`src/rtl/booth_pkg.sv`:
```
// ============================================================================
// Module      : booth_pkg
// Description : Shared types and the radix-4 Booth digit classifier.
// Revision    : 1.0 - initial release
// ============================================================================
`default_nettype none

package booth_pkg;

  typedef enum logic [1:0] {
    IDLE = 2'd0,
    CALC = 2'd1,
    DONE = 2'd2
  } state_t;

  typedef enum logic [2:0] {
    D_ZERO = 3'd0,
    D_P1   = 3'd1,
    D_P2   = 3'd2,
    D_M1   = 3'd3,
    D_M2   = 3'd4
  } digit_t;

  // Window is {y[2i+1], y[2i], y[2i-1]}.
  function automatic digit_t booth_class(input logic [2:0] win);
    digit_t cls;
    case (win)
      3'b001, 3'b010: cls = D_P1;
      3'b011:         cls = D_P2;
      3'b100:         cls = D_M2;
      3'b101, 3'b110: cls = D_M1;
      default:        cls = D_ZERO;
    endcase
    return cls;
  endfunction

endpackage

`default_nettype wire

```
`src/rtl/booth_pp_gen.sv`:
```
// ============================================================================
// Module      : booth_pp_gen
// Description : Combinational Booth partial-product selector (0, +-X, +-2X).
// Revision    : 1.0 - initial release
// ============================================================================
`default_nettype none

module booth_pp_gen
  import booth_pkg::*;
#(
  parameter int W = 8
) (
  input  logic [2:0]     digit_i,
  input  logic [2*W-1:0] x_i,
  output logic [2*W-1:0] pp_o,
  output logic           neg_o
);

  logic [2*W-1:0] w_x2;
  digit_t         w_cls;

  assign w_x2  = {x_i[2*W-2:0], 1'b0};
  assign w_cls = booth_class(digit_i);

  // Negative digits emit the ones' complement; the +1 rides in on neg_o.
  always_comb begin
    pp_o  = '0;
    neg_o = 1'b0;
    case (w_cls)
      D_P1: pp_o = x_i;
      D_P2: pp_o = w_x2;
      D_M1: begin
        pp_o  = ~x_i;
        neg_o = 1'b1;
      end
      D_M2: begin
        pp_o  = ~w_x2;
        neg_o = 1'b1;
      end
      default: begin
        pp_o  = '0;
        neg_o = 1'b0;
      end
    endcase
  end

endmodule

`default_nettype wire

```
`src/rtl/booth_seq_mul.sv`:
```
// ============================================================================
// Module      : booth_seq_mul
// Description : Sequential signed radix-4 Booth multiplier, one digit/cycle.
// Revision    : 1.0 - initial release
// ============================================================================
`default_nettype none

module booth_seq_mul
  import booth_pkg::*;
#(
  parameter int W = 8
) (
  input  logic           clk,
  input  logic           rst,
  input  logic           in_valid,
  output logic           in_ready,
  input  logic [W-1:0]   x_in,
  input  logic [W-1:0]   y_in,
  output logic           out_valid,
  input  logic           out_ready,
  output logic [2*W-1:0] product,
  output logic           busy
);

  localparam int CW = (W / 2 > 1) ? $clog2(W / 2) : 1;
  localparam logic [CW-1:0] C_LAST = CW'(W / 2 - 1);

  state_t         state_q, state_d;
  logic [2*W-1:0] x_q, x_d;
  logic [W:0]     yr_q, yr_d;
  logic [2*W-1:0] acc_q, acc_d;
  logic [CW-1:0]  cnt_q, cnt_d;

  logic [2*W-1:0] w_x_shift;
  logic [2*W-1:0] w_pp;
  logic           w_neg;

  // Shift X before complementing so the carry-in lands at the digit weight.
  assign w_x_shift = x_q << {cnt_q, 1'b0};

  booth_pp_gen #(.W(W)) u_pp_gen (
    .digit_i (yr_q[2:0]),
    .x_i     (w_x_shift),
    .pp_o    (w_pp),
    .neg_o   (w_neg)
  );

  always_ff @(posedge clk) begin
    if (rst) begin
      state_q <= IDLE;
      x_q     <= '0;
      yr_q    <= '0;
      acc_q   <= '0;
      cnt_q   <= '0;
    end else begin
      state_q <= state_d;
      x_q     <= x_d;
      yr_q    <= yr_d;
      acc_q   <= acc_d;
      cnt_q   <= cnt_d;
    end
  end

  always_comb begin
    state_d = state_q;
    x_d     = x_q;
    yr_d    = yr_q;
    acc_d   = acc_q;
    cnt_d   = cnt_q;
    case (state_q)
      IDLE: begin
        if (in_valid) begin
          x_d     = {{W{x_in[W-1]}}, x_in};
          yr_d    = {y_in, 1'b0};
          acc_d   = '0;
          cnt_d   = '0;
          state_d = CALC;
        end
      end
      CALC: begin
        acc_d = acc_q + w_pp + {{(2*W-1){1'b0}}, w_neg};
        yr_d  = $signed(yr_q) >>> 2;
        cnt_d = cnt_q + CW'(1);
        if (cnt_q == C_LAST) begin
          state_d = DONE;
        end
      end
      DONE: begin
        if (out_ready) begin
          state_d = IDLE;
        end
      end
      default: state_d = IDLE;
    endcase
  end

  assign in_ready  = (state_q == IDLE);
  assign out_valid = (state_q == DONE);
  assign busy      = (state_q == CALC) || (state_q == DONE);
  assign product   = acc_q;

endmodule

`default_nettype wire

```
`config.mk`:
```
export PLATFORM = ihp-sg13g2
export DESIGN_NAME = booth_seq_mul
export DESIGN_NICKNAME = d
export VERILOG_FILES = /design/src/rtl/booth_pkg.sv /design/src/rtl/booth_pp_gen.sv /design/src/rtl/booth_seq_mul.sv
export SDC_FILE = /design/constraint.sdc
export NUM_CORES = 1
export LEC_CHECK = 0
export ABC_AREA = 1
export BUFFER_PORTS_ARGS = -buffer_cell sg13g2_buf_2
export CAP_MARGIN = 15
export CORE_MARGIN = 24
export CORE_UTILIZATION = 55
export CTS_BUF_LIST = sg13g2_buf_16
export DETAILED_ROUTE_END_ITERATION = 8
export HOLD_SLACK_MARGIN = 0.08
export PLACE_DENSITY = 0.88
export SLEW_MARGIN = 20
export SYNTH_ARGS = -nofsm -noshare
export SYNTH_HDL_FRONTEND = slang
export SYNTH_SLANG_ARGS = --single-unit
```
`constraint.sdc`:
```
create_clock -name clk -period 3 [get_ports clk]
set_clock_uncertainty 0.2 [all_clocks]
set_input_delay 0.6 -clock clk [delete_from_list [all_inputs] [get_ports clk]]
set_output_delay 0.6 -clock clk [all_outputs]
set_load 0.05 [all_outputs]
```
# Word level (Yosys, flattened, before mapping)
# Cells that the tools add are included.
[classes] shift=1 n_eq_ne=16 n_mux=13 addsub=3 n_reduce_logical=10 bitwise=3
[op_table] operator="16-bit one-hot mux with 4 select lines" n=1
[op_table] operator="16-bit NOT" n=2
[op_table] operator="16-bit one-hot mux with 2 select lines" n=1
[op_table] operator="9-bit one-hot mux with 2 select lines" n=1
[op_table] operator="16-bit by 1-bit adder with 16-bit output" n=1
[op_table] operator="16-bit adder" n=1
[op_table] operator="16-bit two-way mux" n=1
[op_table] operator="16-bit by 3-bit << shifter with 16-bit output" n=1
[op_table] operator="3-bit by 2-bit == test with 1-bit output, second input constant" n=4
[op_table] operator="3-bit == test, second input constant" n=4
[op_table] operator="3-bit one-hot mux with 4 select lines" n=1
[op_table] operator="9-bit two-way mux" n=1
[op_table] operator="2-bit two-way mux" n=4
[op_table] operator="3-bit by 1-bit == test with 1-bit output, second input constant" n=2
[op_table] operator="2-bit one-hot mux with 3 select lines" n=1
[op_table] operator="3-bit AND reduction" n=2
[op_table] operator="2-bit OR reduction" n=3
[op_table] operator="2-bit == test, second input constant" n=2
[op_table] operator="2-bit inequality test, second input constant" n=2
[op_table] operator="2-bit one-hot mux with 2 select lines" n=1
[op_table] operator="2-bit AND reduction" n=2
[op_table] operator="2-bit by 1-bit adder with 2-bit output, second input constant" n=1
[op_table] operator="2-bit by 1-bit == test with 1-bit output, second input constant" n=1
[op_table] operator="2-bit logical NOT" n=1
[op_table] operator="5 further kinds" n=5
[word_totals] in_bits=20 ff_bits=37

# Depth between registers and ports, before layout
# Gate-level depths: netlist of run 1.
[logic_depth] depth_word=8 depth_mapped=30

# Modules after synthesis
# Synthesis of run 1 repeated with hierarchy kept, for this count alone.
[unflattened] cells_unflattened=446 area_unflattened_um2=5386.9
[modules_own_cells] module="booth_seq_mul" cells_per_inst=322 n_inst=1 area_per_inst_um2=4223.8
[modules_own_cells] module="booth_pp_gen" cells_per_inst=124 n_inst=1 area_per_inst_um2=1163.0

# Worst setup path after synthesis of run 1
# Ideal clock, no wire load.
[synth_timing] kind="reg-to-reg" startpoint="register yr_q[1]" endpoint="register acc_q[14] (netlist: product[14])" stages_incl_launch_ff=28 setup_slack_ns=0.731 required_ns=2.674 path_buffers=0 synth_period_minus_slack_ns=2.269 arrival_ns=1.943 setup_ns=0.126 path_cell_list="dfrbpq_1 -> inv_1 -> nand2_2 -> nand3_1 -> nand2_2 -> and2_1 -> nand2_2 -> o21ai_1 -> nand2_2 -> nand2_2 -> nand2_2 -> nand2_2 -> nand2_2 -> nand2_2 -> nand2_2 -> nand3_1 -> nand3_1 -> nand3_1 -> nand3b_1 -> nand2_2 -> nand3_1 -> nand2_1 -> nand2b_2 -> nand2_2 -> nand2_2 -> nand2b_2 -> nand3_1 -> a21oi_1"
[synth_via] elab_chain_cells=8 elab_cells_between_ends=19 cone_classes="2 x add/sub; 10 x eq/ne; 4 x mux; 3 x reduce/logical"
[synth_lines] item="start, declared" line="booth_seq_mul.sv:30" source="logic [W:0] yr_q, yr_d;"
[synth_lines] item="start signal, assigned" line="booth_seq_mul.sv:58" source="yr_q <= yr_d;"
[synth_lines] item="3-bit == test (tied with other cells)" line="booth_pkg.sv:27" source="case (win)"
[synth_lines] item="2-bit OR reduction" line="booth_pkg.sv:27"
[synth_lines] item="3-bit one-hot mux with 4 select lines (*)" line="booth_pkg.sv:27"
[synth_lines] item="3-bit == test (tied with other cells)" line="booth_pp_gen.sv:29" source="case (w_cls)"
[synth_lines] item="16-bit one-hot mux with 4 select lines / 2-bit OR reduction (equally long branches)"
[synth_lines] item="16-bit adder / 1-bit two-way mux (equally long branches)" line="booth_seq_mul.sv:81, booth_pp_gen.sv:29"
[synth_lines] item="16-bit by 1-bit adder with 16-bit output (*)" line="booth_seq_mul.sv:81" source="acc_d = acc_q + w_pp + {{(2*W-1){1'b0}}, w_neg};"
[synth_lines] item="16-bit one-hot mux with 2 select lines (*)" line="booth_seq_mul.sv:70" source="case (state_q)"
[synth_lines] item="end signal, assigned" line="booth_seq_mul.sv:53" source="acc_q <= '0;"
[synth_lines] item="end signal, assigned" line="booth_seq_mul.sv:59" source="acc_q <= acc_d;"
[synth_lines] item="end, declared" line="booth_seq_mul.sv:31" source="logic [2*W-1:0] acc_q, acc_d;"
# Mark *: on every way between the ends. The rest lies on a longest branch, timed or not.
# A chain may end at the register's enable or synchronous reset.

# Worst setup path in the final report of run 1
[layout_timing] startpoint="register yr_q[1]" endpoint="register acc_q[15] (netlist: product[15])"
# Same word-level chain as after synthesis.

==> results.md, run 1 <==
- Slew Viols, Final: 0
- Largest net degree at the start of global routing: 9
- Total of max-cap violations: 0
- P&R area growth vs syn: 19.5%
- Hold Startpoint: yr_q[7]
- Postcts setup bufs: 0
- Seq pwr share: 43.5%
- Slowest cell on the critical path: nand3_1
- Period utilisation layout: between 90% and 100%
- Fin crit period: 2.71 ns
- Clock latency at the later pin of the worst-skew pair: roughly 0.16 ns
- Post-route worst setup slack: 0.285 ns
- HPWL Detailed: 8.29 mm
- Port Buf Inserts: 38
- Clock Path Buffers: 2
- Number of buffers created by CTS: 9
- Synth area leaders: dfrbpq_1, nand2_1, o21ai_1
- Top-level I/O count: 39
- Worst-path clk slew: 0.02 ns
- Sw Pwr: around 0.42 mW
- Actual slew at the worst max-slew pin: 0.330 ns
- Worst IR drop on VDD: 3.59 mV
- Total die area: 21,000 um^2
- Total GRT Usage: 6.68%
- ANT nets after route: 0
- RSZ-0062 raised after global routing: no
- Die Y-Extent: 145 um
- Clock share of power: 35.6%
- R2R depth: 28
- Setup WS pre-CTS: 0.335 ns
- Switch share: between 20% and 30%
- Most frequent cells after synthesis: nand2_1, o21ai_1, a21oi_1
- Yosys top cell by area: dfrbpq_1
- Synth top area share: 35.1%
- Synth unique cells: 32
- FP Rows: 24
- Core area: 8750 um^2
- R2R Path Start: yr_q[1]
- # DRC: 0
- Post-synth top flop: dfrbpq_1
- Share of layout cells above drive strength 1: 17.3%
- CTS root buf: buf_16
- Clk sinks: 37
- Power share of the combinational group: 20.9%
- Setup CP Type: flop to flop
- Crit path required time: ~2.8 ns
- Layout Cells excl Fill: 513
- Layout Utilization: 70.5%
- CP dominant cell by count: nand2_2
- Final Hold Fails: 0
- Mux share of post-synthesis cell area: 0%
- Min-Delay Endpoint: yr_q[7]
- Initial drt markers: roughly 240
- R2r endpoint: product[15]
- Main combinational cell family by area after synthesis: simple AND/OR/NAND/NOR gates
- Grt ovf: 0
- Fmax: about 370 MHz
- Die Span X: about 140 um
- Ant diodes: 0
- Initial antenna violation count: 0
- Endpoints failing setup: 0
- Drt wl/cell: 19.6 um
- Max-fanout violation count: 0
- Leak Pwr: 194 nW
- WL final: 10.0 mm
- Hold buffers post-CTS: 0
- Syn. warnings: 1
- Cell count after placement: about 500
- Area fraction in and, or, nand and nor cells after synthesis: approximately a third
- Register area share after synthesis: 35.1%
- Vias/cell: about 5.5
- Slew margin rel.: a little under 90%
- Initial Util: 59.0%
- First-pass GRT wire length: 16.4 mm
- Top-count cell post-synth: nand2_1
- DR vias: between 2,000 and 3,000
- Vias in the first global route: 2,810
- Min-delay worst type: flop to flop
- WHS Path Cells: 2
- Setup TNS: 0 ns
- R2R Setup Slk: 0.29 ns
- Maximum fanout along the worst path: 6
- Synth Cell Area: 5170 um^2
- Tapcells: 0
- PD cells: about 280 nW/um^2
- CP Capture Type: flop
- CTS tree: done
- Synth Instances: about 420
- CP Data Arrival Time: around 2.5 ns
- Resized Gates After CTS: 0
- Post-synthesis xor/xnor area fraction: around 2%
- CTS H-tree depth: 3
- Synth Register Bits: 37
- Outcome: finished clean
- Final net count: 532
- Compound-Gate Fraction of Synth Area: 21.5%
- Mean Syn Cell Area: 12.3 um^2
- Crit start category: flop
- Overall power: roughly 1.7 mW
- CP max stage delay: ~0.28 ns
- Detailed Routing Iterations Pass 1: 4
- RD Place Congestion: 0.503
- Int Pwr: 1.28 mW
-- per-layer routing --
layer,part of all wire (%),vias up,global-route usage [%],routed length (um)
Metal3,39,69,9.25,3900
Metal5,0.010,-,0,1
Metal2,57,1199,18.6,5760
Metal1,-,1559,-,-
Metal4,3.7,2,0,371
-- logic make-up after synthesis --
logic type / Yosys count
buffers and inverters: 48
other: 1
AO/OA/AOI/OAI: 121
XOR/XNOR: 7
flip-flops: 37
AND/OR/NAND/NOR: 205
-- area by class of cell --
| class | instances | area [um^2] |
|---|---|---|
| Clock buffer | 9 | 408 |
| Clock inverter | 3 | 16.3 |
| Fill cell | 457 | 2580 |
| Inverter | 33 | 203 |
| Multi-Input combinational cell | 333 | 2950 |
| Sequential cell | 37 | 1810 |
| Tie cell | 37 | 269 |
| Timing Repair Buffer | 61 | 512 |
-- flip-flops by register name (all words and copies together), names as in the netlist --
name / flops
state_q: 2
x_q: 8
yr_q: 9
cnt_q: 2
product: 16
-- critical path, delay by kind of cell, from the launching register on --
kind | cells | cell delay, ns
buffers and inverters | 1 | 0.06
DFF | 1 | 0.24
and+or+nand+nor | 24 | 1.72
AOI/OAI and AO/OA | 3 | 0.36
-- through the flow --
stage / hold slack (ns) / area [um^2]
after global routing: 0.121 / 6170
after floorplan: 0.0656 / 5430
after detailed placement: 0.102 / 5750
final: 0.106 / 6170
after CTS: 0.108 / 6170
after global placement: 0.100 / 5750
-- worst max-delay path by stage --
stage / from / to / slack [ns] / cells after the start
global placement: yr_q[2] / product[15] / 0.50 / 30
global route: cnt_q[0] / product[15] / 0.02 / 25
detailed placement: yr_q[1] / product[15] / 0.33 / 28
CTS: yr_q[1] / product[15] / 0.34 / 28
floorplan: yr_q[1] / product[14] / 0.73 / 27
finish: yr_q[1] / product[15] / 0.29 / 28
-- cells in the final DEF (no fill, tap or decap), drive strengths merged --
master,synthesis,routed
nand4,2,2
nand3,23,23
nor2b,7,7
xor2,4,4
a21o,2,2
o21ai,63,63
a22oi,1,1
and2,2,2
tiehi,1,37
nand3b,2,2
nor3,3,3
buf,14,70
nand2,130,130
dfrbpq,37,37
xnor2,3,3
a21oi,55,55
nor2,22,22
or2,7,7
inv,33,36
nand2b,7,7
-- power groups by stage --
stage                     Combinational, mW  Clock, mW  Sequential (mW)
final                                 0.355      0.606            0.741
after global routing                  0.397      0.638            0.745
after CTS                             0.354      0.617            0.741
after detailed placement              0.352          0            0.746
after global placement                0.338          0            0.744
after floorplan                       0.255          0            0.766
Note: power is estimated with default switching activity, not from simulation.
==> run 2, diff against run 1 <==
- CORE_ASPECT_RATIO: not set -> 1.1
==> results.md, run 2 (synthesized netlist as in run 1, its figures left out) <==
- CP Data Arrival Time: 2.51 ns
- ANT nets after route: 0
- Metal3 wire len: 3.96 mm
- CTS root buf: buf_16
- Max FFs per register: 16
- Wl on Metal2: 5.86 mm
- HPWL Detailed: 8.12 mm
- Grt ovf: 0
- Maximum fanout along the worst path: 8
- Clock latency at the later pin of the worst-skew pair: about 0.16 ns
- Detail Route Metal4 WL: 616 um
- Largest net degree at the start of global routing: 9
- Total of max-cap violations: 0
- Fin crit period: 2.67 ns
- Slew margin rel.: 87.2%
- Final Instance Area: roughly 6200 um^2
- R2R Setup Slk: 0.33 ns
- Min-delay worst type: flop to flop
- Clock share of power: 35.4%
- Hold Startpoint: x_q[4]
- Period utilisation layout: 89.1%
- Crit start category: flop
- Top-level I/O count: 39
- Number of buffers created by CTS: 9
- Ant diodes: 0
- Max-fanout violation count: 0
- Worst-path clk slew: 0.02 ns
- Commonest non-fill, non-tap cells in the layout: nand2_1, o21ai_1, a21oi_1
- Total GRT Usage: 7.16%
- Total die area: approximately 21,000 um^2
- CP Capture Type: flop
- Seq pwr share: 43.5%
- Setup CP Type: flop to flop
- Initial drt markers: 254
- Power share of the combinational group: 21.1%
- Initial Util: 57.0%
- Core area: 9060 um^2
- Layout Cells excl Fill: 512
- Final net count: ~530
- R2R depth: 25
- Leak Pwr: 213 nW
- Clk sinks: 37
- Slew Viols, Final: 0
- Postcts setup bufs: 0
- PD cells: 277 nW/um^2
- Commonest non-fill, non-tap cell in the layout: nand2_1
- Final Hold Fails: 0
- RD Place Congestion: 0.530
- Resized Gates After CTS: 0
- Crit path required time: 2.83 ns
- Outcome: finished clean
- Clock Path Buffers: 2
- Post-route worst setup slack: between 0.3 and 0.4 ns
- DP Area: 5740 um^2
- Worst IR drop on VDD: 4.06 mV
- Port Buf Inserts: 38
- First-pass GRT wire length: roughly 17 mm
- Sw Pwr: 0.429 mW
- Layout Utilization: 68.0%
- Initial antenna violation count: 0
- Min-Delay Endpoint: x_q[4]
- Cell count after placement: 500
- Endpoints failing setup: 0
- # DRC: 0
- CTS tree: done
- Die Span X: 140 um
- Int Pwr: 1.28 mW
- Fmax: 374 MHz
- Die Y-Extent: 150 um
- Hold buffers post-CTS: 0
- WL final: 10.5 mm
- Switch share: between 20% and 30%
- Detailed Routing Iterations Pass 1: 4
- Overall power: 1.71 mW
- CTS H-tree depth: 3
- Actual slew at the worst max-slew pin: 0.322 ns
- Drt wl/cell: roughly 20 um
- R2r endpoint: product[14]
- Share of layout cells above drive strength 1: 17.4%
- Tapcells: 0
- Vias/cell: 5.84
- # fillers: 487
- WHS Path Cells: 2
- RSZ-0062 raised after global routing: no
- P&R area growth vs syn: 19.3%
- FP Rows: 26
- Vias in the first global route: approximately 2,800
- R2R Path Start: cnt_q[0]
- DR vias: 2,992
- Setup TNS: 0 ns
- DR top layer: Metal5
- Setup WS pre-CTS: approximately 0.4 ns
- Hold WS: 0.108 ns
## run 2: per-layer routing
layer / vias up / global-route usage (%)
Metal1: 1556 / -
Metal2: 1321 / 20.3
Metal3: 111 / 9.69
Metal4: 4 / 0.0674
Metal5: - / 0
## run 2: power groups by stage
stage	sequential (mW)	clock, mW	combinational (mW)
6_report	0.742	0.604	0.361
5_1_grt	0.746	0.638	0.401
2_1_floorplan	0.766	0	0.255
3_3_place_gp	0.745	0	0.336
3_5_place_dp	0.746	0	0.352
4_1_cts	0.742	0.617	0.357
## run 2: worst max path at each step
stage,start,to,cells past startpoint
floorplan,yr_q[1],product[14],27
global placement,cnt_q[0],product[14],25
CTS,cnt_q[0],product[14],25
global route,cnt_q[0],product[14],25
finish,cnt_q[0],product[14],25
detailed placement,cnt_q[0],product[14],25
## run 2: critical path, stage by stage (launching register included)
cell and delay (ns):
dfrbpq_1 0.26, buf_1 0.18, nand2_1 0.08, o21ai_1 0.07, nand2_2 0.11, o21ai_1 0.12, nand2_2 0.08, xor2_1 0.16
nand2_2 0.09, nand2_2 0.05, nand2_2 0.05, nand2_2 0.05, nand2_2 0.06, nand3_1 0.07, nand3_1 0.12, nand3_1 0.08
nand3b_1 0.15, nand2_2 0.06, nand3_1 0.10, nand2_1 0.06, nand2b_2 0.06, nand2_2 0.04, nand2_2 0.05, nand2b_2 0.03
nand3_1 0.07, a21oi_1 0.08
## run 2: layout make-up
type,instances,area (um^2),area share (%)
Clock buffer,9,408,6.62
Clock inverter,3,16.3,0.265
Inverter,33,203,3.30
Multi-Input combinational cell,333,2950,47.9
Sequential cell,37,1810,29.4
Tie cell,37,269,4.36
Timing Repair Buffer,60,504,8.18
==> run 3, diff against run 2 <==
- SETUP_SLACK_MARGIN: not set -> 0.4
==> results.md, run 3 (synthesized netlist as in run 1, its figures left out) <==
- CP Data Arrival Time: 2.49 ns
- DP Area: 5740 um^2
- Actual slew at the worst max-slew pin: 0.325 ns
- Grt ovf: 0
- Clock latency at the later pin of the worst-skew pair: 0.16 ns
- RSZ-0062 raised after global routing: yes
- CP max stage delay: 0.21 ns
- Setup CP Type: flop to flop
- Commonest non-fill, non-tap cell in the layout: nand2_1
- Final Instance Area: between 6000 and 7000 um^2
- WL final: 12.4 mm
- CTS tree: done
- CP dominant cell by count: buf_1
- Fmax: roughly 380 MHz
- Buf/Inv on CP: 17
- Ant diodes: 0
- Max FFs per register: 16
- Initial drt markers: around 370
- Crit path required time: 2.83 ns
- Final Hold Fails: 0
- First-pass GRT wire length: 17.1 mm
- Slowest cell on the critical path: dfrbpq_2
- Total GRT Usage: 7.19%
- # DRC: 0
- Worst IR drop on VDD: about 4.3 mV
- FP Rows: 26
- DR vias: 3,391
- Vias in the first global route: 2,825
- Number of buffers created by CTS: 9
- Hold buffers post-CTS: 0
- Detailed Routing Iterations Pass 1: 7
- Initial Util: a little under three fifths
- Drt wl/cell: 21.9 um
- Setup TNS: 0 ns
- CP Capture Type: flop
- Leak Pwr: 197 nW
- Largest net degree at the start of global routing: 9
- ANT nets after route: 0
- Tapcells: 0
- Slew margin rel.: 87.0%
- Endpoints failing setup: 0
- P&R area growth vs syn: 28.0%
- HPWL Detailed: 8.12 mm
- Commonest non-fill, non-tap cells in the layout: nand2_1, buf_1, o21ai_1
- Layout Utilization: 73.0%
- Core area: just over 9000 um^2
- Max-fanout violation count: 0
- Total of max-cap violations: 0
- PD cells: 270 nW/um^2
- Setup WS pre-CTS: between 0.4 and 0.5 ns
- CTS root buf: buf_16
- Total die area: between 20,000 and 25,000 um^2
- Initial antenna violation count: 0
- CTS H-tree depth: 3
- Outcome: finished clean
- Final net count: between 500 and 600
- Port Buf Inserts: 38
- Vias/cell: between 6 and 7
- Min-delay worst type: flop to flop
- Maximum fanout along the worst path: 6
- Die Y-Extent: 150 um
- Slew Viols, Final: 0
- Crit start category: flop
- RD Place Congestion: 0.530
- Clk sinks: 37
- Post-route worst setup slack: 0.343 ns
- Period utilisation layout: about nine tenths
- Die Span X: approximately 140 um
- # fillers: 441
- Clock Path Buffers: 2
- Worst-path clk slew: roughly 0.020 ns
- Share of layout cells above drive strength 1: roughly a fifth
- Fin crit period: 2.66 ns
- Top-level I/O count: 39
- Family with the most delay on the worst path: buffers and inverters
[run 3: cell count changes in the layout (fill, tap and decap cells not counted), sizes merged]
cell  previous run  this run
buf             69       120
[run 3: metrics by stage]
stage                     hold slack (ns)  power (mW)  instances
after detailed placement            0.104        1.10        500
after global placement              0.102        1.08        500
final                               0.109        1.79        563
after global routing                0.133        1.86        563
after floorplan                    0.0656        1.02        455
after CTS                           0.110        1.72        513
[run 3: worst paths after layout]
path | startpoint | cells after the start | slack [ns] | end
setup reg to reg | yr_q[0] | 27 | 0.34 | product[2]
hold reg to reg | x_q[4] | 2 | 0.11 | x_q[4]
setup / recovery | yr_q[0] | 27 | 0.34 | product[2]
hold / removal | x_q[4] | 2 | 0.11 | x_q[4]
[run 3: layer usage]
layer   vias up  wire length (um)  global-route usage, %  part of all wire (%)
Metal2     1428              6070                   20.4                    49
Metal4        5              1960                 0.0674                    16
Metal3      297              4280                   9.69                    35
Metal1     1661                 -                      -                     -
Metal5        -                35                      0                  0.28
[run 3: cell type report]
cell class / count / area [um^2] / share of cell area, %
Timing Repair Buffer: 111 / 920 / 13.9
Sequential cell: 37 / 1820 / 27.5
Inverter: 33 / 209 / 3.16
Tie cell: 37 / 269 / 4.06
Clock buffer: 9 / 408 / 6.17
Clock inverter: 3 / 16.3 / 0.247
Multi-Input combinational cell: 333 / 2970 / 44.9
[run 3: what timing repair did]
| action | in CTS | in global routing |
|---|---|---|
| gates resized for setup | 1 | 19 |
| setup endpoints to repair | 1 | 6 |
| cloned | 0 | 0 |
| pin swaps | 0 | 12 |
| setup buffers | 1 | 50 |
[run 3: report_power, final]
part	internal, mW	switching [mW]	total (mW)
clock network	0.438	0.172	0.610
logic	0.160	0.272	0.433
registers	0.720	0.0249	0.744
total	1.32	0.469	1.79
[run 3: worst register-to-register path, stage by stage (launching register included)]
cell	delay [ns]
dfrbpq_2	0.21
nand2_2	0.08
nand2_2	0.09
nor2_2	0.17
inv_4	0.07
nand2_1	0.05
o21ai_1	0.07
nand2_2	0.05
xor2_1	0.14
buf_1	0.10
buf_1	0.07
buf_1	0.07
buf_1	0.07
buf_1	0.08
buf_1	0.06
buf_1	0.06
buf_1	0.06
buf_1	0.07
buf_1	0.06
buf_1	0.07
buf_1	0.07
buf_1	0.08
buf_1	0.07
buf_1	0.06
buf_1	0.09
a21oi_1	0.07
o21ai_1	0.07
a21oi_1	0.10
